This run uses the ASAP7 PDK with modified .lib files. The gates' delay, capacitance and power values were changed, so the results differ from those of the original ASAP7. The other PDK files (.lef, .gds, wire RC) are unchanged.

## config.mk

```make
export PLATFORM = asap7
export DESIGN_NAME = fifo_burst_reader
export DESIGN_NICKNAME = d
export VERILOG_FILES = /design/src/rtl/fifo_burst_reader.sv
export SDC_FILE = /design/constraint.sdc
export NUM_CORES = 1
export LEC_CHECK = 0
export BC_NLDM_LIB_FILES = /design/modified/asap7sc7p5t_AO_RVT_FF_nldm_211120.lib /design/modified/asap7sc7p5t_INVBUF_RVT_FF_nldm_220122.lib /design/modified/asap7sc7p5t_OA_RVT_FF_nldm_211120.lib /design/modified/asap7sc7p5t_SIMPLE_RVT_FF_nldm_211120.lib /design/modified/asap7sc7p5t_SEQ_RVT_FF_nldm_220123.lib
export BUFFER_PORTS_ARGS = -buffer_cell BUFx2_ASAP7_75t_R
export CAP_MARGIN = 15
export CELL_PAD_IN_SITES_DETAIL_PLACEMENT = 1
export CELL_PAD_IN_SITES_GLOBAL_PLACEMENT = 2
export CORE_MARGIN = 1
export CORE_UTILIZATION = 41
export CORNER = BC
export CTS_CLUSTER_DIAMETER = 10
export DETAILED_ROUTE_END_ITERATION = 6
export PLACE_DENSITY_LB_ADDON = 0.12
export REMOVE_ABC_BUFFERS = 1
export SETUP_SLACK_MARGIN = 50.0
export SYNTH_ARGS = -nofsm -noshare
export SYNTH_HDL_FRONTEND = slang
export SYNTH_SLANG_ARGS = --single-unit
```

## constraint.sdc

```tcl
# times in ps, capacitances in fF
create_clock -name clk_tb -period 810 [get_ports clk_tb]
set_clock_uncertainty 10 [all_clocks]
set_input_delay 121.5 -clock clk_tb [delete_from_list [all_inputs] [get_ports clk_tb]]
set_output_delay 121.5 -clock clk_tb [all_outputs]
set_load 0.5 [all_outputs]
```

## src/rtl/fifo_burst_reader.sv

```systemverilog
// Drains a synchronous FIFO in fixed-length bursts: one (address, length) command,
// then the matching data beats on a valid/ready stream, with flush and frame wrap.
module fifo_burst_reader #(
    parameter int          DATA_WIDTH  = 32,
    parameter int          ADDR_WIDTH  = 10,
    parameter int          BURST_LEN   = 16,
    parameter int          RD_LATENCY  = 1,
    parameter int          SKID_DEPTH  = 4,
    parameter int          FRAME_WORDS = 1024,
    parameter logic [31:0] BASE_ADDR   = 32'h0
) (
    input  logic                  clk_tb,
    input  logic                  tb_rst,
    input  logic                  fifo_wr_fire,
    input  logic                  fifo_empty,
    output logic                  fifo_rd_en,
    input  logic [DATA_WIDTH-1:0] fifo_rd_data,
    input  logic                  flush,
    input  logic                  frame_start,
    output logic                  cmd_valid,
    input  logic                  cmd_ready,
    output logic [31:0]           cmd_addr,
    output logic [ADDR_WIDTH:0]   cmd_len,
    output logic                  dout_valid,
    input  logic                  dout_ready,
    output logic [DATA_WIDTH-1:0] dout_data,
    output logic                  dout_last,
    output logic                  busy
);
    localparam int CW    = ADDR_WIDTH + 1;
    localparam int OFF_W = (FRAME_WORDS > 1) ? $clog2(FRAME_WORDS) : 1;
    localparam int SK_AW = (SKID_DEPTH > 1) ? $clog2(SKID_DEPTH) : 1;
    localparam int SK_CW = $clog2(SKID_DEPTH + 1);
    localparam logic [CW-1:0] BURST = CW'(BURST_LEN);

    typedef enum logic [1:0] {IDLE, CMD, DATA} state_t;

    state_t                    state;
    logic [CW-1:0]             fill_cnt;
    logic [CW-1:0]             issued;
    logic [CW-1:0]             beat_cnt;
    logic [OFF_W-1:0]          offset;
    logic                      flush_pend;
    logic                      fs_pend;
    logic                      cmd_is_flush;
    logic [RD_LATENCY-1:0]     rd_pipe;
    logic [SK_CW-1:0]          inflight;
    logic [DATA_WIDTH-1:0]     skid_mem [SKID_DEPTH];
    logic [SK_AW-1:0]          skid_wp;
    logic [SK_AW-1:0]          skid_rp;
    logic [SK_CW-1:0]          skid_cnt;

    logic                      rd_cap;
    logic                      dout_beat;
    logic                      flush_clr;
    logic [OFF_W-1:0]          start_off;
    logic [31:0]               addr_next;
    logic [31:0]               off_sum;
    logic [OFF_W-1:0]          off_next;

    assign cmd_valid  = (state == CMD);
    assign busy       = (state != IDLE);
    assign dout_valid = (skid_cnt != '0);
    assign dout_data  = skid_mem[skid_rp];
    assign dout_last  = dout_valid && (beat_cnt + 1'b1 == cmd_len);
    assign dout_beat  = dout_valid && dout_ready;
    assign rd_cap     = rd_pipe[RD_LATENCY-1];

    // Reads are throttled so every word in flight already owns a skid slot.
    assign fifo_rd_en = (state == DATA) && !fifo_empty && (issued < cmd_len)
                        && ((32'(skid_cnt) + 32'(inflight)) < 32'(SKID_DEPTH));

    always_comb begin
        flush_clr = 1'b0;
        if (state == CMD && cmd_ready && cmd_is_flush) flush_clr = 1'b1;
        if (state == IDLE && fill_cnt == '0)           flush_clr = 1'b1;
    end

    // A frame_start seen now or held from a busy period rebases the next command.
    always_comb begin
        start_off = (frame_start || fs_pend) ? '0 : offset;
        addr_next = BASE_ADDR + 32'(start_off) * 32'(DATA_WIDTH / 8);
        off_sum   = 32'(offset) + 32'(cmd_len);
        off_next  = (off_sum >= 32'(FRAME_WORDS)) ? OFF_W'(off_sum - 32'(FRAME_WORDS))
                                                  : OFF_W'(off_sum);
    end

    // Read-latency pipeline and skid buffer.
    always_ff @(posedge clk_tb or posedge tb_rst) begin
        if (tb_rst) begin
            rd_pipe  <= '0;
            inflight <= '0;
            skid_wp  <= '0;
            skid_rp  <= '0;
            skid_cnt <= '0;
            // NOTE: the skid array is small and drives dout_data directly, so it is
            // reset to keep the data output at 0 after reset; a large RAM would not be.
            for (int i = 0; i < SKID_DEPTH; i++) skid_mem[i] <= '0;
        end else begin
            rd_pipe  <= (rd_pipe << 1) | RD_LATENCY'(fifo_rd_en);
            inflight <= inflight + SK_CW'(fifo_rd_en) - SK_CW'(rd_cap);
            if (rd_cap) begin
                skid_mem[skid_wp] <= fifo_rd_data;
                skid_wp <= (skid_wp == SK_AW'(SKID_DEPTH - 1)) ? '0 : skid_wp + 1'b1;
            end
            if (dout_beat)
                skid_rp <= (skid_rp == SK_AW'(SKID_DEPTH - 1)) ? '0 : skid_rp + 1'b1;
            skid_cnt <= skid_cnt + SK_CW'(rd_cap) - SK_CW'(dout_beat);
        end
    end

    always_ff @(posedge clk_tb or posedge tb_rst) begin
        if (tb_rst) begin
            state        <= IDLE;
            fill_cnt     <= '0;
            issued       <= '0;
            beat_cnt     <= '0;
            offset       <= '0;
            flush_pend   <= 1'b0;
            fs_pend      <= 1'b0;
            cmd_is_flush <= 1'b0;
            cmd_addr     <= '0;
            cmd_len      <= '0;
        end else begin
            case ({fifo_wr_fire, fifo_rd_en})
                2'b10:   fill_cnt <= fill_cnt + 1'b1;
                2'b01:   fill_cnt <= fill_cnt - 1'b1;
                default: ;
            endcase

            // A new flush request wins over a same-cycle clear.
            if (flush)          flush_pend <= 1'b1;
            else if (flush_clr) flush_pend <= 1'b0;

            case (state)
                IDLE: begin
                    if (frame_start || fs_pend) begin
                        offset  <= '0;
                        fs_pend <= 1'b0;
                    end
                    if (fill_cnt >= BURST) begin
                        state        <= CMD;
                        cmd_len      <= BURST;
                        cmd_addr     <= addr_next;
                        cmd_is_flush <= 1'b0;
                    end else if (flush_pend && fill_cnt != '0) begin
                        state        <= CMD;
                        cmd_len      <= fill_cnt;
                        cmd_addr     <= addr_next;
                        cmd_is_flush <= 1'b1;
                    end
                end
                CMD: begin
                    if (frame_start) fs_pend <= 1'b1;
                    if (cmd_ready) begin
                        offset   <= off_next;
                        issued   <= '0;
                        beat_cnt <= '0;
                        state    <= DATA;
                    end
                end
                DATA: begin
                    if (frame_start) fs_pend <= 1'b1;
                    if (fifo_rd_en) issued <= issued + 1'b1;
                    if (dout_beat) begin
                        beat_cnt <= beat_cnt + 1'b1;
                        if (dout_last) state <= IDLE;
                    end
                end
                default: state <= IDLE;
            endcase
        end
    end
endmodule

```

## asap7_excerpts/config.mk

```make
# From asap7/config.mk (excerpt)
# The design's config.mk overrides what is set with ?=.
export DONT_USE_CELLS          = *x1p*_ASAP7* *xp*_ASAP7*
export DONT_USE_CELLS          += SDF* ICG*
export IO_PLACER_H             ?= M4
export IO_PLACER_V             ?= M5
export PLACE_DENSITY ?= 0.60
export MIN_ROUTING_LAYER       ?= M2
export MIN_CLK_ROUTING_LAYER   ?= M4
export MAX_ROUTING_LAYER       ?= M7
```

## asap7_excerpts/tech.lef

```lef
# From asap7/lef/asap7_tech_1x_201209.lef (excerpt)
LAYER M1
  TYPE ROUTING ;
  DIRECTION VERTICAL ;
  PITCH 0.036 ;
  WIDTH 0.018 ;
END M1
LAYER M2
  TYPE ROUTING ;
  DIRECTION HORIZONTAL ;
  WIDTH 0.018 ;
  PITCH 0.045 0.036 ;
END M2
LAYER M3
  TYPE ROUTING ;
  DIRECTION VERTICAL ;
  PITCH 0.036 ;
  WIDTH 0.018 ;
END M3
LAYER M4
  TYPE ROUTING ;
  DIRECTION HORIZONTAL ;
  PITCH 0.048 ;
  WIDTH 0.024 ;
END M4
LAYER M5
  TYPE ROUTING ;
  DIRECTION VERTICAL ;
  PITCH 0.048 ;
  WIDTH 0.024 ;
END M5
LAYER M6
  TYPE ROUTING ;
  DIRECTION HORIZONTAL ;
  PITCH 0.064 ;
  WIDTH 0.032 ;
END M6
LAYER M7
  TYPE ROUTING ;
  DIRECTION VERTICAL ;
  PITCH 0.064 ;
  WIDTH 0.032 ;
  TYPE ROUTING ;
  DIRECTION VERTICAL ;
END M7
# From asap7/lef/asap7sc7p5t_28_R_1x_220121a.lef (excerpt)
SITE asap7sc7p5t
  CLASS CORE ;
  SIZE 0.054 BY 0.270 ;
END asap7sc7p5t
```

## asap7_excerpts/setRC.tcl

```tcl
# From asap7/setRC.tcl (excerpt)
# Resistance in kohm and capacitance in fF, per um of wire. Final timing uses extracted values instead.
set_layer_rc -layer M2 -resistance 4.62311E-02 -capacitance 1.84542E-01
set_layer_rc -layer M3 -resistance 3.63251E-02 -capacitance 1.53955E-01
set_layer_rc -layer M4 -resistance 2.03083E-02 -capacitance 1.89434E-01
set_layer_rc -layer M5 -resistance 1.93005E-02 -capacitance 1.71593E-01
set_layer_rc -layer M6 -resistance 1.18619E-02 -capacitance 1.76146E-01
set_layer_rc -layer M7 -resistance 1.25311E-02 -capacitance 1.47030E-01
set_wire_rc -signal -resistance 3.23151E-02 -capacitance 1.73323E-01
set_wire_rc -clock -resistance 5.13971E-02 -capacitance 1.44549E-01
```

## asap7_excerpts/modified/cells.lib

```liberty
/* modified .lib (not the original values) */
/* Excerpt of the modified library that the flow read. It holds, for a selection of cell families,
   the type with the most instances after synthesis (run 1). It also covers part of the worst setup
   path after layout (run 1). Delay tables are given for some arcs of that path, cut to the rows and
   columns near its slews and loads. Where several tables fit an arc's edges, the slowest sets its
   delay; tables that set no delay on this path are left out. Further tables are examples, with
   their first few index points only. All files have the units and conditions of the first. Other
   cells, attributes and tables are omitted. */
/* /design/modified/asap7sc7p5t_AO_RVT_FF_nldm_211120.lib (modified) */
library (asap7sc7p5t_AO_RVT_FF_nldm_211120) {
  delay_model : table_lookup;
  capacitive_load_unit (1,ff);
  leakage_power_unit : "1pW";
  time_unit : "1ps";
  voltage_unit : "1V";
  nom_voltage : 0.77;
  lu_table_template (delay_template_7x7_x1) {
    variable_1 : input_net_transition;
    variable_2 : total_output_net_capacitance;
  }
  cell (AO21x1_ASAP7_75t_R) {
    area : 0.08748;
    leakage_power () {
      value : 63.1516;
    }
    pin (Y) {
      direction : output;
      function : "(A1 * A2) + (B)";
      timing () {
        related_pin : "B";
        timing_sense : positive_unate;
        timing_type : combinational;
        when : "(!A1 * A2)";
        cell_rise (delay_template_7x7_x1) {
          index_1 ("10, 20");
          index_2 ("0.72, 1.44");
          values ( \
            "18.6942, 22.0227", \
            "22.0462, 25.4435" \
          );
        }
      }
    }
    pin (A1) {
      direction : input;
      capacitance : 0.458806;
    }
    pin (A2) {
      direction : input;
      capacitance : 0.469288;
    }
    pin (B) {
      direction : input;
      capacitance : 0.469503;
    }
  }
}
/* /design/modified/asap7sc7p5t_INVBUF_RVT_FF_nldm_220122.lib (modified) */
library (asap7sc7p5t_INVBUF_RVT_FF_nldm_211120) {
  lu_table_template (delay_template_7x7_x1) {
    variable_1 : input_net_transition;
    variable_2 : total_output_net_capacitance;
  }
  cell (BUFx2_ASAP7_75t_R) {
    area : 0.0729;
    leakage_power () {
      value : 110.463;
    }
    pin (Y) {
      direction : output;
      function : "A";
      timing () {
        related_pin : "A";
        timing_sense : positive_unate;
        timing_type : combinational;
        cell_rise (delay_template_7x7_x1) {
          index_1 ("5, 10, 20");
          index_2 ("1.44, 2.88");
          values ( \
            "23.6127, 27.8683", \
            "26.45, 30.6947", \
            "31.4782, 35.6964" \
          );
        }
      }
    }
    pin (A) {
      direction : input;
      capacitance : 0.582812;
    }
  }
  cell (BUFx6f_ASAP7_75t_R) {
    area : 0.1458;
    pin (Y) {
      direction : output;
      function : "A";
      timing () {
        related_pin : "A";
        timing_sense : positive_unate;
        timing_type : combinational;
        cell_fall (delay_template_7x7_x1) {
          index_1 ("160, 320");
          index_2 ("46.08, 92.16, 184.32");
          values ( \
            "102.772, 136.186, 202.954", \
            "128.375, 161.919, 228.648" \
          );
        }
      }
    }
    pin (A) {
      direction : input;
      capacitance : 1.34649;
    }
  }
  cell (INVx1_ASAP7_75t_R) {
    area : 0.04374;
    leakage_power () {
      value : 26.7453;
    }
    pin (Y) {
      direction : output;
      function : "!A";
      timing () {
        related_pin : "A";
        timing_sense : negative_unate;
        timing_type : combinational;
        cell_rise (delay_template_7x7_x1) {
          index_1 ("5, 10");
          index_2 ("0.72, 1.44");
          values ( \
            "9.62687, 13.2874", \
            "12.3664, 16.4044" \
          );
        }
      }
    }
    pin (A) {
      direction : input;
      capacitance : 0.683716;
    }
  }
}
/* /design/modified/asap7sc7p5t_OA_RVT_FF_nldm_211120.lib (modified) */
library (asap7sc7p5t_OA_RVT_FF_nldm_211120) {
  lu_table_template (delay_template_7x7_x1) {
    variable_1 : input_net_transition;
    variable_2 : total_output_net_capacitance;
  }
  power_lut_template (power_template_7x7_x1) {
    variable_1 : input_transition_time;
    variable_2 : total_output_net_capacitance;
  }
  cell (OA211x2_ASAP7_75t_R) {
    area : 0.11664;
    pin (Y) {
      direction : output;
      function : "(A1 * B * C) + (A2 * B * C)";
      timing () {
        related_pin : "B";
        timing_sense : positive_unate;
        timing_type : combinational;
        when : "(A1 * !A2 * C)";
        cell_rise (delay_template_7x7_x1) {
          index_1 ("20, 40, 80");
          index_2 ("1.44, 2.88");
          values ( \
            "26.8422, 30.1752", \
            "30.7174, 34.0788", \
            "36.1608, 39.6344" \
          );
        }
      }
    }
    pin (A1) {
      direction : input;
      capacitance : 0.568224;
    }
    pin (A2) {
      direction : input;
      capacitance : 0.59894;
    }
    pin (B) {
      direction : input;
      capacitance : 0.458868;
    }
    pin (C) {
      direction : input;
      capacitance : 0.469624;
    }
  }
  cell (OA21x2_ASAP7_75t_R) {
    area : 0.10206;
    leakage_power () {
      value : 117.209;
    }
    pin (Y) {
      direction : output;
      function : "(A1 * B) + (A2 * B)";
      internal_power () {
        related_pin : "B";
        when : "(!A1 * A2)";
        rise_power (power_template_7x7_x1) {
          index_1 ("5, 10, 20");
          index_2 ("1.44, 2.88");
          values ( \
            "0.190146, 0.198946", \
            "0.184979, 0.193195", \
            "0.180814, 0.186693" \
          );
        }
      }
    }
    pin (A1) {
      direction : input;
      capacitance : 0.649275;
    }
    pin (A2) {
      direction : input;
      capacitance : 0.680915;
    }
    pin (B) {
      direction : input;
      capacitance : 0.668137;
    }
  }
}
/* /design/modified/asap7sc7p5t_SIMPLE_RVT_FF_nldm_211120.lib (modified) */
library (asap7sc7p5t_SIMPLE_RVT_FF_nldm_250407) {
  lu_table_template (delay_template_7x7) {
    variable_1 : input_net_transition;
    variable_2 : total_output_net_capacitance;
  }
  power_lut_template (power_template_7x7) {
    variable_1 : input_transition_time;
    variable_2 : total_output_net_capacitance;
  }
  cell (AND3x1_ASAP7_75t_R) {
    area : 0.08748;
    cell_leakage_power : 45.7824;
    leakage_power () {
      value : 45.7824;
    }
    pin (Y) {
      direction : output;
      function : "(A * B * C)";
      timing () {
        related_pin : "A";
        timing_sense : positive_unate;
        timing_type : combinational;
        cell_rise (delay_template_7x7) {
          index_1 ("5, 10");
          index_2 ("0.72, 1.44");
          values ( \
            "18.4396, 21.4365", \
            "19.9096, 22.8898" \
          );
        }
      }
    }
    pin (A) {
      direction : input;
      capacitance : 0.705588;
    }
    pin (B) {
      direction : input;
      capacitance : 0.661443;
    }
    pin (C) {
      direction : input;
      capacitance : 0.69705;
    }
  }
  cell (FAx1_ASAP7_75t_R) {
    area : 0.20412;
    cell_leakage_power : 161.427;
    leakage_power () {
      value : 161.427;
    }
    pin (CON) {
      direction : output;
      function : "(!A * !B) + (!A * !CI) + (!B * !CI)";
      timing () {
        related_pin : "A";
        timing_sense : negative_unate;
        timing_type : combinational;
        cell_rise (delay_template_7x7) {
          index_1 ("5, 10, 20");
          index_2 ("0.72, 1.44, 2.88");
          values ( \
            "14.1866, 18.0043, 25.5557", \
            "15.5544, 19.3849, 26.9588", \
            "18.0566, 21.8869, 29.4799" \
          );
        }
      }
    }
    pin (SN) {
      direction : output;
      function : "(A * B * !CI) + (A * !B * CI) + (!A * B * CI) + (!A * !B * !CI)";
    }
    pin (A) {
      direction : input;
      capacitance : 2.22718;
    }
    pin (B) {
      direction : input;
      capacitance : 2.44376;
    }
    pin (CI) {
      direction : input;
      capacitance : 1.79991;
    }
  }
  cell (NAND2x1_ASAP7_75t_R) {
    area : 0.08748;
    cell_leakage_power : 94.9296;
    leakage_power () {
      value : 94.9296;
    }
    pin (Y) {
      direction : output;
      function : "(!A) + (!B)";
      timing () {
        related_pin : "A";
        timing_sense : negative_unate;
        timing_type : combinational;
        cell_rise (delay_template_7x7) {
          index_1 ("160, 320");
          index_2 ("0.72, 1.44, 2.88");
          values ( \
            "59.7005, 69.7273, 86.9357", \
            "88.1331, 100.997, 122.8" \
          );
        }
      }
      internal_power () {
        related_pin : "B";
        rise_power (power_template_7x7) {
          index_1 ("5, 10");
          index_2 ("0.72, 1.44");
          values ( \
            "0.207194, 0.22653", \
            "0.188973, 0.205749" \
          );
        }
      }
    }
    pin (A) {
      direction : input;
      capacitance : 1.0574;
    }
    pin (B) {
      direction : input;
      capacitance : 1.05894;
    }
  }
  cell (NOR2x1_ASAP7_75t_R) {
    area : 0.08748;
    cell_leakage_power : 32.5698;
    leakage_power () {
      value : 32.5698;
    }
    pin (Y) {
      direction : output;
      function : "(!A * !B)";
      timing () {
        related_pin : "A";
        timing_sense : negative_unate;
        timing_type : combinational;
        cell_rise (delay_template_7x7) {
          index_1 ("5, 10");
          index_2 ("0.72, 1.44");
          values ( \
            "7.20765, 9.21438", \
            "8.5023, 10.5731" \
          );
        }
      }
    }
    pin (A) {
      direction : input;
      capacitance : 1.14391;
    }
    pin (B) {
      direction : input;
      capacitance : 1.1594;
    }
  }
  cell (OR3x1_ASAP7_75t_R) {
    area : 0.08748;
    cell_leakage_power : 72.0786;
    leakage_power () {
      value : 72.0786;
    }
    pin (Y) {
      direction : output;
      function : "(A) + (B) + (C)";
      timing () {
        related_pin : "A";
        timing_sense : positive_unate;
        timing_type : combinational;
        cell_rise (delay_template_7x7) {
          index_1 ("5, 10, 20");
          index_2 ("0.72, 1.44, 2.88");
          values ( \
            "17.0753, 20.633, 27.3015", \
            "19.4807, 23.0429, 29.7242", \
            "22.7663, 26.3798, 33.1526" \
          );
        }
      }
    }
    pin (A) {
      direction : input;
      capacitance : 0.496808;
    }
    pin (B) {
      direction : input;
      capacitance : 0.466022;
    }
    pin (C) {
      direction : input;
      capacitance : 0.491164;
    }
  }
  cell (TIEHIx1_ASAP7_75t_R) {
    area : 0.04374;
    cell_leakage_power : 0.579447;
    leakage_power () {
      value : 0.579447;
    }
    pin (H) {
      direction : output;
      function : "1";
    }
  }
  cell (XNOR2x2_ASAP7_75t_R) {
    area : 0.16038;
    cell_leakage_power : 132.754;
    leakage_power () {
      value : 132.754;
    }
    pin (Y) {
      direction : output;
      function : "(A * B) + (!A * !B)";
      timing () {
        related_pin : "A";
        timing_sense : non_unate;
        timing_type : combinational;
        cell_rise (delay_template_7x7) {
          index_1 ("5, 10");
          index_2 ("1.44, 2.88");
          values ( \
            "30.4809, 33.814", \
            "32.1793, 35.5203" \
          );
        }
      }
    }
    pin (A) {
      direction : input;
      capacitance : 1.0606;
    }
    pin (B) {
      direction : input;
      capacitance : 0.994053;
    }
  }
}
/* /design/modified/asap7sc7p5t_SEQ_RVT_FF_nldm_220123.lib (modified) */
library (asap7sc7p5t_SEQ_RVT_FF_nldm_220123) {
  lu_table_template (delay_template_7x7) {
    variable_1 : input_net_transition;
    variable_2 : total_output_net_capacitance;
  }
  power_lut_template (passive_power_template_7x1) {
    variable_1 : input_transition_time;
  }
  cell (DFFASRHQNx1_ASAP7_75t_R) {
    area : 0.37908;
    leakage_power () {
      value : 217.365;
    }
    pin (QN) {
      direction : output;
      function : "IQN";
      timing () {
        related_pin : "CLK";
        timing_sense : non_unate;
        timing_type : rising_edge;
        cell_fall (delay_template_7x7) {
          index_1 ("20, 40, 80");
          index_2 ("23.04, 46.08");
          values ( \
            "126.839, 192.16", \
            "131.949, 197.331", \
            "138.708, 204.054" \
          );
        }
      }
    }
    pin (CLK) {
      direction : input;
      capacitance : 0.407553;
      internal_power () {
        when : "(!D * !RESETN * !SETN * !QN)";
        rise_power (passive_power_template_7x1) {
          index_1 ("5, 10");
          values ( \
            "0.250875, 0.247245" \
          );
        }
      }
    }
    pin (D) {
      direction : input;
      capacitance : 0.504977;
    }
    pin (RESETN) {
      direction : input;
      capacitance : 0.650356;
    }
    pin (SETN) {
      direction : input;
      capacitance : 0.943213;
    }
    ff (IQN,IQNN) {
      clear : "!SETN";
      clocked_on : "CLK";
      next_state : "!D";
      preset : "!RESETN";
    }
  }
}
```

# results with the modified .lib
# [Yosys cells after proc, flatten, opt, wreduce, memory -nomap -nowiden]
# Index checks and enable logic that the tools add are counted.
[word_totals] ff_bits=230 latchBits=0 ram_bits=0 rom_bits=0 inputBits=40 output_inout_bits=80 elab_cells=122 mem_count=0
[classes] addsub=13 mul=0 n_div=0 n_lt_le_gt_ge=7 n_eq_ne=14 shift=0 mux=37 bitwise=2 n_reduce_logical=30
[op_table] operator="32-bit 2-to-1 mux" count=5
[op_table] operator="128-bit bitwise mux" count=1
[op_table] operator="11-bit case mux with 2 select lines" count=3
[op_table] operator="32-bit binary-select mux with 2-bit select" count=1
[op_table] operator="32-bit demux with 2-bit select" count=1
[op_table] operator="11-bit 2-to-1 mux" count=5
[op_table] operator="11-bit by 1-bit adder with 11-bit output (second input constant)" count=3
[op_table] operator="10-bit 2-to-1 mux" count=3
[op_table] operator="10-bit case mux with 2 select lines" count=1
[op_table] operator="2-bit 2-to-1 mux" count=7
[op_table] operator="2-bit nonzero test" count=7
[op_table] operator="10-bit by 11-bit adder with 12-bit output" count=1
[op_table] operator="12-bit by 11-bit greater-or-equal comparator with 1-bit output (second input constant)" count=1
[op_table] operator="11-bit == test" count=1
[op_table] operator="11-bit by 5-bit greater-or-equal comparator with 1-bit output (second input constant)" count=1
[op_table] operator="11-bit zero test" count=1
[op_table] operator="11-bit less-than comparator" count=1
[op_table] operator="11-bit nonzero test" count=1
[op_table] operator="11-bit by 1-bit subtractor with 11-bit output (second input constant)" count=1
[op_table] operator="1-bit logical AND" count=10
[op_table] operator="10-bit by 1-bit subtractor with 10-bit output (second input constant)" count=1
[op_table] operator="3-bit AND reduction" count=3
[op_table] operator="2-bit == test (second input constant)" count=4
[op_table] operator="1-bit 2-to-1 mux" count=8
[op_table] operator="21 further kinds" count=32

# [Longest topological paths before layout]
# Gate-level depths: netlist (run 1).
[logic_depth] ltp_word=7 ltp_mapped=13

# [Least setup slack after synthesis (run 1)]
# OpenSTA, ideal clock, no wires.
[synth_timing] path_kind="register -> output" start="register beat_cnt[1]" end="output dout_last" arrival_ps=327.4 required_ps=678.5 slack_ps=351.1 path_stages_with_launch=7 cell_sequence="DFFASRHQNx1 OR4x1 OR3x1 OR3x1 OR3x1 OA21x2 AOI211x1"
[synth_between] elab_chain_cells=3
[synth_lines] element="start, declared" line="41" text="logic [CW-1:0] beat_cnt;"
[synth_lines] element="start signal, assigned" line="166" text="beat_cnt <= beat_cnt + 1'b1;"
[synth_lines] element="11-bit by 1-bit adder with 11-bit output" line="65" text="assign dout_last = dout_valid && (beat_cnt + 1'b1 == cmd_len);"
[synth_lines] element="11-bit == test" line="65"
[synth_lines] element="1-bit logical AND" line="65"
[synth_lines] element="end, declared" line="27" text="output logic dout_last,"
# No other way between the ends.

# [Worst setup path in the final report (run 1)]
[layout_timing] start="register skid_rp[1]" end="output dout_data[6]"
[layout_between] elab_chain_cells=4
[layout_lines] element="start, declared" line="50" text="logic [SK_AW-1:0] skid_rp;"
[layout_lines] element="start signal, assigned" line="107" text="skid_rp <= (skid_rp == SK_AW'(SKID_DEPTH - 1)) ? '0 : skid_rp + 1'b1;"
[layout_lines] element="2-bit NOT with 3-bit output (not written as such)" line="64" text="assign dout_data = skid_mem[skid_rp];"
[layout_lines] element="32-bit binary-select mux with 2-bit select" line="64"
[layout_lines] element="32-bit 2-to-1 mux (not written as such) (2 in a row)" line="64"
[layout_lines] element="end, declared" line="26" text="output logic [DATA_WIDTH-1:0] dout_data,"
# No other way between the ends. The select of a mux whose other input is x is not followed.

# [Use of the excerpt's cells after synthesis (run 1)]
[synth_cells_by_type] lib_cell="DFFASRHQNx1" count=202 total_area_um2=76.574
[synth_cells_by_type] lib_cell="NAND2x1" count=179 total_area_um2=15.659
[synth_cells_by_type] lib_cell="OA21x2" count=146 total_area_um2=14.901
[synth_cells_by_type] lib_cell="INVx1" count=128 total_area_um2=5.599
[synth_cells_by_type] lib_cell="AO21x1" count=105 total_area_um2=9.185
[synth_cells_by_type] lib_cell="BUFx2" count=90 total_area_um2=6.561
[synth_cells_by_type] lib_cell="NOR2x1" count=43 total_area_um2=3.762
[synth_cells_by_type] lib_cell="OA211x2" count=42 total_area_um2=4.899
[synth_cells_by_type] lib_cell="OR3x1" count=29 total_area_um2=2.537
[synth_cells_by_type] lib_cell="AND3x1" count=22 total_area_um2=1.925
[synth_cells_by_type] lib_cell="XNOR2x2" count=20 total_area_um2=3.208
[synth_cells_by_type] lib_cell="FAx1" count=7 total_area_um2=1.429
[synth_cells_by_type] lib_cell="BUFx6f" count=4 total_area_um2=0.583
[synth_cells_by_type] lib_cell="TIEHIx1" count=1 total_area_um2=0.044
[synth_cells_by_type] lib_cell="other types (26)" count=134 total_area_um2=15.571
[synth_cells_by_type] lib_cell="total" count=1152 total_area_um2=162.436

# [Worst setup path after layout (run 1), arc by arc]
# With extracted wires. A load is pins plus wire; the timer also models wire resistance, so a delay can differ from the table's value at that load.
[layout_path_start] path_kind="register -> output" launch_clk_at_ps=146.0
[layout_path_arcs] lib_cell="DFFASRHQNx1" pins="CLK->QN" edge_in_out="rise->fall" input_wire_delay_ps=0.0 input_slew_ps=22.8 fanout=28 load_fF=27.66 cell_delay_ps=137.8
[layout_path_arcs] lib_cell="BUFx6f" pins="A->Y" edge_in_out="fall->fall" input_wire_delay_ps=1.5 input_slew_ps=187.1 fanout=70 load_fF=66.50 cell_delay_ps=105.2
[layout_path_arcs] lib_cell="NAND2x1" pins="A->Y" edge_in_out="fall->rise" input_wire_delay_ps=32.9 input_slew_ps=162.4 fanout=1 load_fF=0.58 cell_delay_ps=58.2
[layout_path_arcs] lib_cell="OA211x2" pins="B->Y" edge_in_out="rise->rise" input_wire_delay_ps=0.0 input_slew_ps=57.8 fanout=1 load_fF=0.53 cell_delay_ps=31.0
[layout_path_arcs] lib_cell="AO21x1" pins="B->Y" edge_in_out="rise->rise" input_wire_delay_ps=0.0 input_slew_ps=13.5 fanout=1 load_fF=0.74 cell_delay_ps=19.9
[layout_path_arcs] lib_cell="BUFx2" pins="A->Y" edge_in_out="rise->rise" input_wire_delay_ps=0.1 input_slew_ps=15.1 fanout=1 load_fF=0.65 cell_delay_ps=26.7
[layout_path_end] arrival_ps=559.4 required_ps=678.5 slack_ps=119.1

# results with the modified .lib
==> flow_summary.yaml, run 1 <==
clock_tree:
  cts-root-buf: "BUFx4"
  post-cts-setup-buffer-count: 0
  ctsResizeCount: 0
  cts_tree: "done"
  clk_pin_slew_ps: 23
  clk_latency_ps: 146
  htree_levels: 1
  cts-buffers-inserted: 24
  cts_buffer_depth: 3
  cts.sinks: 202
die:
  die_y_um: 21.90
  die-area_um2: 479.8
  core_area_um2: 391.7
  pin_count: 120
  die_width_um: 21.90
  start_util_pct: 41.47
  row_count: 73
placed_design:
  detailed_place_hpwl_um: 2133
  dpl_worst_slack_ps: 286.4
  dp.cells: 1525
  place_congestion: 0.5337
  placed_area_um2: 176.7
  portBuffers: 91
synth:
  synth_area_leaders: "DFFASRHQNx1 47%, NAND2x1 9.6%, OA21x2 9.2%, AO21x1 5.7%, BUFx2 4.0%"
  ys_ff_latch: 202
  yosys_warnings: 1
  syn_inst: 1152
  ys_async_sr_fraction_pct: 100.0
  yosys.area.top_type: "DFFASRHQNx1"
  synth_area_per_cell_um2: 0.1410
  ys_types: 40
  syn-cell-area_um2: 162.4
  synthTopCellsByCount: "202 x DFFASRHQNx1, 179 x NAND2x1, 146 x OA21x2, 128 x INVx1, 105 x AO21x1"
  synth_most_common_cell: "DFFASRHQNx1"
  synthDominantCellAreaShare_pct: 47.14
  ys.flop_type: "DFFASRHQNx1"
  yosysSeqAreaShare_pct: 47.14
worst_setup_path:
  path_buf_inv: 2
  worstPathMaxFanout: 70
  critical_path_class: "reg -> out"
  end_kind: "output pin"
  required_ps: 679
  max_stage_delay_ps: 138
  cp_cell_sequence: "BUFx6f -> NAND2x1 -> OA211x2 -> AO21x1 -> BUFx2"
  slowest_stage: "DFFASRHQNx1"
  critical_path.top_delay_family: "flip-flops"
  crit_arrival_ps: 559
  critPathLaunchType: "flip-flop"
timing:
  period_minus_slack_ps: 690.9
  relSlewSlack_pct: 16.49
  period_share_pct: 85.29
  tightest_slew_ps: 267.2
  fmax_mhz: 1447
  slew_viol_final: 0
  setup_slack_ps: 119.1
  hold_ws_ps: 15.41
  rsz0062_at_grt: "false"
  hold_violations: 0
  setup_viol: 0
  fin_setup_tns_ps: 0
global_routing:
  grt_overflow: 0
  grt_usage_pct: 8.197
  grt_pass1_wl_um: 5256
  grt_max_degree: 110
  grt_pass1_vias: 10277
route:
  first_pass_iters: 3
  final_antenna_net_count: 0
  vias: 10926
  remaining_drc_errors: 0
  totalWireLength_um: 3275
  drtIter0Drc: 252
  vias_per_cell: 6.829
  wire_per_inst_um: 2.047
final_layout:
  area_delta_synth_final_pct: 13.96
  drive_gt1_share_pct: 29.78
  fin_nets: 1488
  design_area_um2: 185.1
  final_util_pct: 47.26
  antenna_cells: 0
  layout.cells.non_filler: 1600
pwr:
  powerDensity_nw_per_um2: 4821
  intPower_mw: 0.5128
  ir_worst_vdd_mv: 1.803
  p_leak_nw: 95.77
  finalPower_mw: 0.8925
  switching_share_pct: 42.53
  p_seq_share_pct: 29.7
  p_comb_share_pct: 39.5
  p_sw_mw: 0.3796
  pwr-share-clk_pct: 30.9
job:
  maxCapViolCount: 0
outcome:
  status: "finished, final reports clean"
hold_path:
  hold_class: "in -> reg"
## routing by layer
| metal | GRT usage, % | wire (µm) | part of all wire, % | vias up |
|---|---|---|---|---|
| M3 | 16.20 | 1548 | 47 | 425 |
| M6 | 0 | 0 | 0 | 0 |
| M4 | 1.866 | 206 | 6.3 | 111 |
| M7 | 0 | 0 | 0 | - |
| M5 | 1.821 | 113 | 3.5 | 2 |
| M1 | - | - | - | 4085 |
| M2 | 20.34 | 1406 | 43 | 6303 |
## logic make-up (layout without fill, tap and decap cells)
kind of cell / count (synthesis) / count (layout) / share of synthesized area (%)
AO/OA/AOI/OAI: 341 / 341 / 21.60
AND/OR/NAND/NOR: 338 / 338 / 18.88
adder cells (fa/ha/maj): 9 / 9 / 1.041
other: 2 / 230 / 0.05386
flip-flops: 202 / 202 / 47.14
XOR/XNOR: 31 / 31 / 3.097
buffers and inverters: 229 / 303 / 8.186
## tightest hold or removal path: cells and delay by family
family,cells,cell delay [ps]
buffers and inverters,1,26
adder cells (fa/ha/maj),1,12
AND/OR/NAND/NOR,1,28
## timing repair
action / in CTS / in global routing
setup endpoints to repair: 0 / 0
hold buffers: 36 / 0
hold endpoints to repair: 133 / 0
## layout make-up
| class | instances | area (µm²) |
|---|---|---|
| flip-flops and latches | 202 | 76.57 |
| fillers | 2602 | 206.6 |
| inverters | 132 | 5.949 |
| clock buffers | 34 | 5.453 |
| repair buffers | 132 | 9.871 |
| clock inverters | 5 | 0.2916 |
| tie cells | 230 | 10.06 |
| well taps | 146 | 4.257 |
| multi-input cells | 719 | 72.65 |
## final timing paths
check	cells past startpoint	slack, ps	from	end
min	3	15	dout_ready	skid_cnt[1]
max	5	119	skid_rp[1]	dout_data[6]
max in group asynchronous	4	586	tb_rst	skid_mem[31]
min reg2reg	1	37	cmd_addr[8]	cmd_addr[8]
max reg2reg	13	326	cmd_len[1]	fill_cnt[8]
min in group asynchronous	3	28	tb_rst	offset[9]
## state kept, by name (all words and copies together) (netlist names), 2 cells and up
register  cells
state         2
fill_cnt     11
skid_mem    128
cmd_addr     10
skid_wp       2
skid_cnt      3
offset       10
beat_cnt     11
skid_rp       2
inflight      3
issued       11
cmd_len       5
## layout by cell type, fill, tap and decap left out, types with 21 or more instances in the layout
cell / instances
INVx1: 126
NOR2x1: 43
NAND2x1: 179
OR3x1: 25
OA211x2: 42
TIELOx1: 28
DFFASRHQNx1: 202
AND3x1: 22
TIEHIx1: 202
BUFx2: 130
BUFx8: 21
OAI21x1: 26
OA21x2: 146
AO21x1: 105
## power groups by stage
stage | clock [mW] | sequential [mW] | combinational, mW
finish | 0.276 | 0.265 | 0.352
global route | 0.296 | 0.269 | 0.376
CTS | 0.283 | 0.265 | 0.356
detailed placement | 0 | 0.271 | 0.352
global placement | 0 | 0.270 | 0.348
floorplan | 0 | 0.297 | 0.274
Power figures use the tool's default switching activity.
==> run 2, diff against run 1 <==
==> constraint.sdc (replaced) <==
# times in ps, capacitances in fF
create_clock -name clk_tb -period 770 [get_ports clk_tb]
set_clock_uncertainty 10 [all_clocks]
set_input_delay 115.5 -clock clk_tb [delete_from_list [all_inputs] [get_ports clk_tb]]
set_output_delay 115.5 -clock clk_tb [all_outputs]
set_load 0.5 [all_outputs]
# results with the modified .lib
==> flow_summary.yaml, run 2 (synthesis results as in run 1) <==
placed_design:
  place_congestion: 0.5342
  dp.cells: 1526
  detailed_place_hpwl_um: 2131
  portBuffers: 91
die:
  start_util_pct: 41.47
  die_y_um: 21.90
  row_count: 73
  core_area_um2: 391.7
  pin_count: 120
  die-area_um2: 479.8
  die_width_um: 21.90
worst_setup_path:
  critical_path_class: "reg -> out"
  critPathLaunchType: "flip-flop"
  required_ps: 645
  worstPathMaxFanout: 7
  end_kind: "output pin"
  crit_arrival_ps: 543
final_layout:
  antenna_cells: 0
  drive_gt1_share_pct: 30.07
  multi_input_area_um2: 72.65
  layout.cells.non_filler: 1606
  final_cell_mix: "202 x DFFASRHQNx1, 202 x TIEHIx1, 179 x NAND2x1"
  n_fill_cell: 2634
  largest_reg_flops: 128
  fin_nets: 1491
  area_delta_synth_final_pct: 14.10
  regArea_um2: 76.57
  largest-register: "skid_mem"
timing:
  setup_viol: 0
  fmax_mhz: 1496
  relSlewSlack_pct: 3.310
  tightest_slew_ps: 309.4
  period_share_pct: 86.80
  period_minus_slack_ps: 668.4
  rsz0062_at_grt: "false"
  slew_viol_final: 0
  fin_setup_tns_ps: 0
  hold_violations: 0
clock_tree:
  ctsResizeCount: 0
  cts_tree: "done"
  clk_latency_ps: 143
  cts.sinks: 202
  post-cts-setup-buffer-count: 0
  hold_buffers: 36
  cts-buffers-inserted: 24
  cts-root-buf: "BUFx4"
  htree_levels: 1
  clk_pin_slew_ps: 22
  cts_buffer_depth: 3
pwr:
  p_leak_nw: 95.83
  ir_worst_vdd_mv: 1.589
  powerDensity_nw_per_um2: 5069
job:
  maxCapViolCount: 0
global_routing:
  grt_pass1_wl_um: 5314
  grt_usage_pct: 8.292
  grt_max_degree: 110
  grt_overflow: 0
  grt_pass1_vias: 10318
outcome:
  status: "finished, final reports clean"
route:
  drtIter0Drc: 202
  vias_per_cell: 6.756
  final_antenna_net_count: 0
  first_pass_iters: 4
  remaining_drc_errors: 0
  wire_per_inst_um: 2.062
  vias: 10850
  totalWireLength_um: 3311
hold_path:
  hold_class: "in -> reg"
run 2: changes by cell type in the layout (fill, tap and decap cells not counted), sizes merged:
cell / before / now
BUF: 166 / 175
INV: 137 / 134
run 2: path summary, 6_finish.rpt:
path | start | end | slack (ps) | cells past startpoint
setup / recovery | beat_cnt[1] | dout_last | 102 | 7
hold / removal | dout_ready | skid_cnt[1] | 15 | 3
setup reg to reg | cmd_len[0] | fill_cnt[8] | 284 | 13
hold reg to reg | cmd_addr[6] | cmd_addr[6] | 37 | 1
max in group asynchronous | tb_rst | skid_mem[52] | 523 | 4
min in group asynchronous | tb_rst | skid_mem[88] | 28 | 3
run 2: cell type report:
class,count,share of cell area [%]
tie,230,5.428
clock inverter,2,0.06293
inverter,132,3.210
sequential,202,41.32
tap,146,2.297
clock buffer,40,3.037
multi-input combinational,719,39.20
timing repair buffer,135,5.452
run 2: where the power goes:
| part | leakage, nW | switching, mW | internal, mW |
|---|---|---|---|
| Combinational | 66.3 | 0.211 | 0.163 |
| Sequential | 23.5 | 0.0659 | 0.213 |
| Clock | 6.00 | 0.127 | 0.160 |
run 2: per-layer routing:
| layer | part of all wire [%] | vias to the layer above | routed length [µm] | global-route usage [%] |
|---|---|---|---|---|
| M1 | - | 4096 | - | - |
| M4 | 6.2 | 94 | 204 | 1.809 |
| M5 | 3.2 | 0 | 106 | 2.031 |
| M3 | 48 | 385 | 1585 | 16.58 |
| M6 | 0 | 0 | 0 | 0 |
| M2 | 43 | 6275 | 1416 | 20.22 |
| M7 | 0 | - | 0 | 0 |
run 2: critical path, cell delays in order, from the launching register on:
cell and delay [ps]:
DFFASRHQNx1 74, OR4x1 74, OR3x1 56, OR3x1 56, OR3x1 47, OA21x2 24
AOI211x1 28, BUFx2 38
run 2: through the flow:
step | setup WS [ps] | hold slack, ps | util [%] | total power [mW] | area [µm²]
finish | 101.6 | 15.24 | 47.32 | 0.9396 | 185.3
global route | 74.84 | 2.729 | 47.32 | 0.9898 | 185.3
detailed placement | 254.9 | 36.80 | 45.15 | 0.6576 | 176.8
CTS | 94.20 | 0.1343 | 47.28 | 0.9502 | 185.2
floorplan | 71.12 | 35.15 | - | 0.6000 | 165.0
global placement | 258.8 | 36.61 | 45.15 | 0.6555 | 176.8
==> run 3, diff against run 2 <==
--- a/config.mk
+++ b/config.mk
@@ -10,7 +10,7 @@
 export CAP_MARGIN = 15
 export CELL_PAD_IN_SITES_DETAIL_PLACEMENT = 1
 export CELL_PAD_IN_SITES_GLOBAL_PLACEMENT = 2
-export CORE_MARGIN = 1
+export CORE_MARGIN = 0.75
 export CORE_UTILIZATION = 41
 export CORNER = BC
 export CTS_CLUSTER_DIAMETER = 10
@@ -21,3 +21,4 @@
 export SYNTH_ARGS = -nofsm -noshare
 export SYNTH_HDL_FRONTEND = slang
 export SYNTH_SLANG_ARGS = --single-unit
+export TNS_END_PERCENT = 1
==> constraint.sdc (replaced) <==
# times in ps, capacitances in fF
create_clock -name clk_tb -period 770 [get_ports clk_tb]
set_clock_uncertainty 10 [all_clocks]
set_input_delay 38.5 -clock clk_tb [delete_from_list [all_inputs] [get_ports clk_tb]]
set_output_delay 38.5 -clock clk_tb [all_outputs]
set_load 0.5 [all_outputs]
# results with the modified .lib
==> flow_summary.yaml, run 3 (synthesis results as in run 1) <==
final_layout:
  largest-register: "skid_mem"
  largest_reg_flops: 128
  final_cell_mix: "281 x BUFx2, 202 x DFFASRHQNx1, 202 x TIEHIx1"
  area_delta_synth_final_pct: 20.62
  design_area_um2: 195.9
  n_fill_cell: 2750
  layout.cells.non_filler: 1753
  multi_input_area_um2: 72.65
  regArea_um2: 76.57
  antenna_cells: 0
  final_common_cell: "BUFx2"
  fin_nets: 1638
  drive_gt1_share_pct: 36.40
global_routing:
  grt_overflow: 0
  grt_busiest_layer: "M2"
  m4_usage_pct: 1.905
  grt_use_m2_pct: 21.02
  grt_max_degree: 95
  m3_usage_pct: 19.23
  grt_pass1_vias: 11091
  grt_pass1_wl_um: 5505
  grt_usage_pct: 9.017
clock_tree:
  clk_pin_slew_ps: 23
  cts-root-buf: "BUFx4"
  cts_buffer_depth: 3
  htree_levels: 1
  hold_buffers: 186
  cts_tree: "done"
  cts-buffers-inserted: 23
  clk_latency_ps: 139
  cts.sinks: 202
  post-cts-setup-buffer-count: 0
placed_design:
  placed_area_um2: 176.8
  place_congestion: 0.5224
  portBuffers: 91
  detailed_place_hpwl_um: 2056
  dp.cells: 1526
worst_setup_path:
  cp_cell_sequence: "BUFx3 -> NAND2x1 -> OA211x2 -> AO21x1 -> BUFx2"
  end_kind: "output pin"
  critical_path_class: "reg -> out"
  max_stage_delay_ps: 133
  required_ps: 722
  worstPathMaxFanout: 43
  critPathLaunchType: "flip-flop"
  slowest_stage: "DFFASRHQNx1"
  crit_arrival_ps: 553
pwr:
  pwr-share-clk_pct: 29.4
  p_seq_share_pct: 29.3
  switching_share_pct: 43.05
  powerDensity_nw_per_um2: 4825
  ir_worst_vdd_mv: 1.636
  p_leak_nw: 104.9
  p_sw_mw: 0.4070
  intPower_mw: 0.5383
  p_comb_share_pct: 41.3
route:
  remaining_drc_errors: 0
  routed-wl-m3_um: 1705
  totalWireLength_um: 3375
  wire_per_inst_um: 1.925
  vias_per_cell: 6.521
  drtIter0Drc: 185
  first_pass_iters: 3
  vias: 11431
  final_antenna_net_count: 0
  m2_length_um: 1359
  wl_m4_um: 221
timing:
  fin_setup_tns_ps: 0
  slew_viol_final: 0
  rsz0062_at_grt: "false"
  hold_violations: 0
  relSlewSlack_pct: 31.28
  tightest_slew_ps: 219.9
  period_share_pct: 78.09
  fmax_mhz: 1663
  period_minus_slack_ps: 601.3
  setup_viol: 0
die:
  die-area_um2: 458.1
  start_util_pct: 41.47
  row_count: 73
  core_area_um2: 391.7
  pin_count: 120
  die_y_um: 21.40
  die_width_um: 21.40
hold_path:
  hold_class: "in -> reg"
job:
  maxCapViolCount: 0
outcome:
  status: "finished, final reports clean"
run 3: area by class of cell:
cell class	count	share of cell area, %
multi-input combinational	719	37.08
clock buffer	36	2.664
sequential	202	39.08
tap	146	2.173
timing repair buffer	283	10.69
inverter	132	3.029
clock inverter	5	0.1488
tie	230	5.135
run 3: critical path: cells and delay by family (launching register included):
family / cells / cell delay (ps)
AO/OA/AOI/OAI: 2 / 51
buffers and inverters: 2 / 146
flip-flops: 1 / 133
AND/OR/NAND/NOR: 1 / 57
run 3: path summary, 6_finish.rpt:
check,to,slack (ps),depth (start not counted),start
max,dout_data[20],169,5,skid_rp[1]
min,state[0],11,6,cmd_ready
max reg2reg,fill_cnt[8],288,13,cmd_len[1]
min reg2reg,cmd_addr[4],37,1,cmd_addr[4]
max in group asynchronous,skid_mem[81],607,7,tb_rst
min in group asynchronous,skid_mem[1],14,6,tb_rst
run 3: per-layer routing:
metal  up-vias  part of all wire [%]
M1        4388                     -
M2        6542                    40
M3         403                    51
M4          98                   6.5
M5           0                   2.6
M6           0                     0
M7           -                     0
run 3: power groups by stage:
stage / logic (mW) / registers [mW] / clock network [mW]
after global routing: 0.415 / 0.282 / 0.298
final: 0.390 / 0.277 / 0.278
after detailed placement: 0.374 / 0.283 / 0
after global placement: 0.372 / 0.283 / 0
after CTS: 0.393 / 0.277 / 0.283
after floorplan: 0.288 / 0.312 / 0
run 3: stage by stage:
step                power [mW]  setup WS [ps]  hold WS, ps  utilization (%)
global route            0.9950          147.4        1.962            50.02
CTS                     0.9534          171.8       0.7205            50.02
finish                  0.9453          168.7        11.00            50.02
global placement        0.6551          302.7        36.70            45.13
floorplan               0.6000          148.1        22.30                -
detailed placement      0.6573          296.8        36.94            45.13
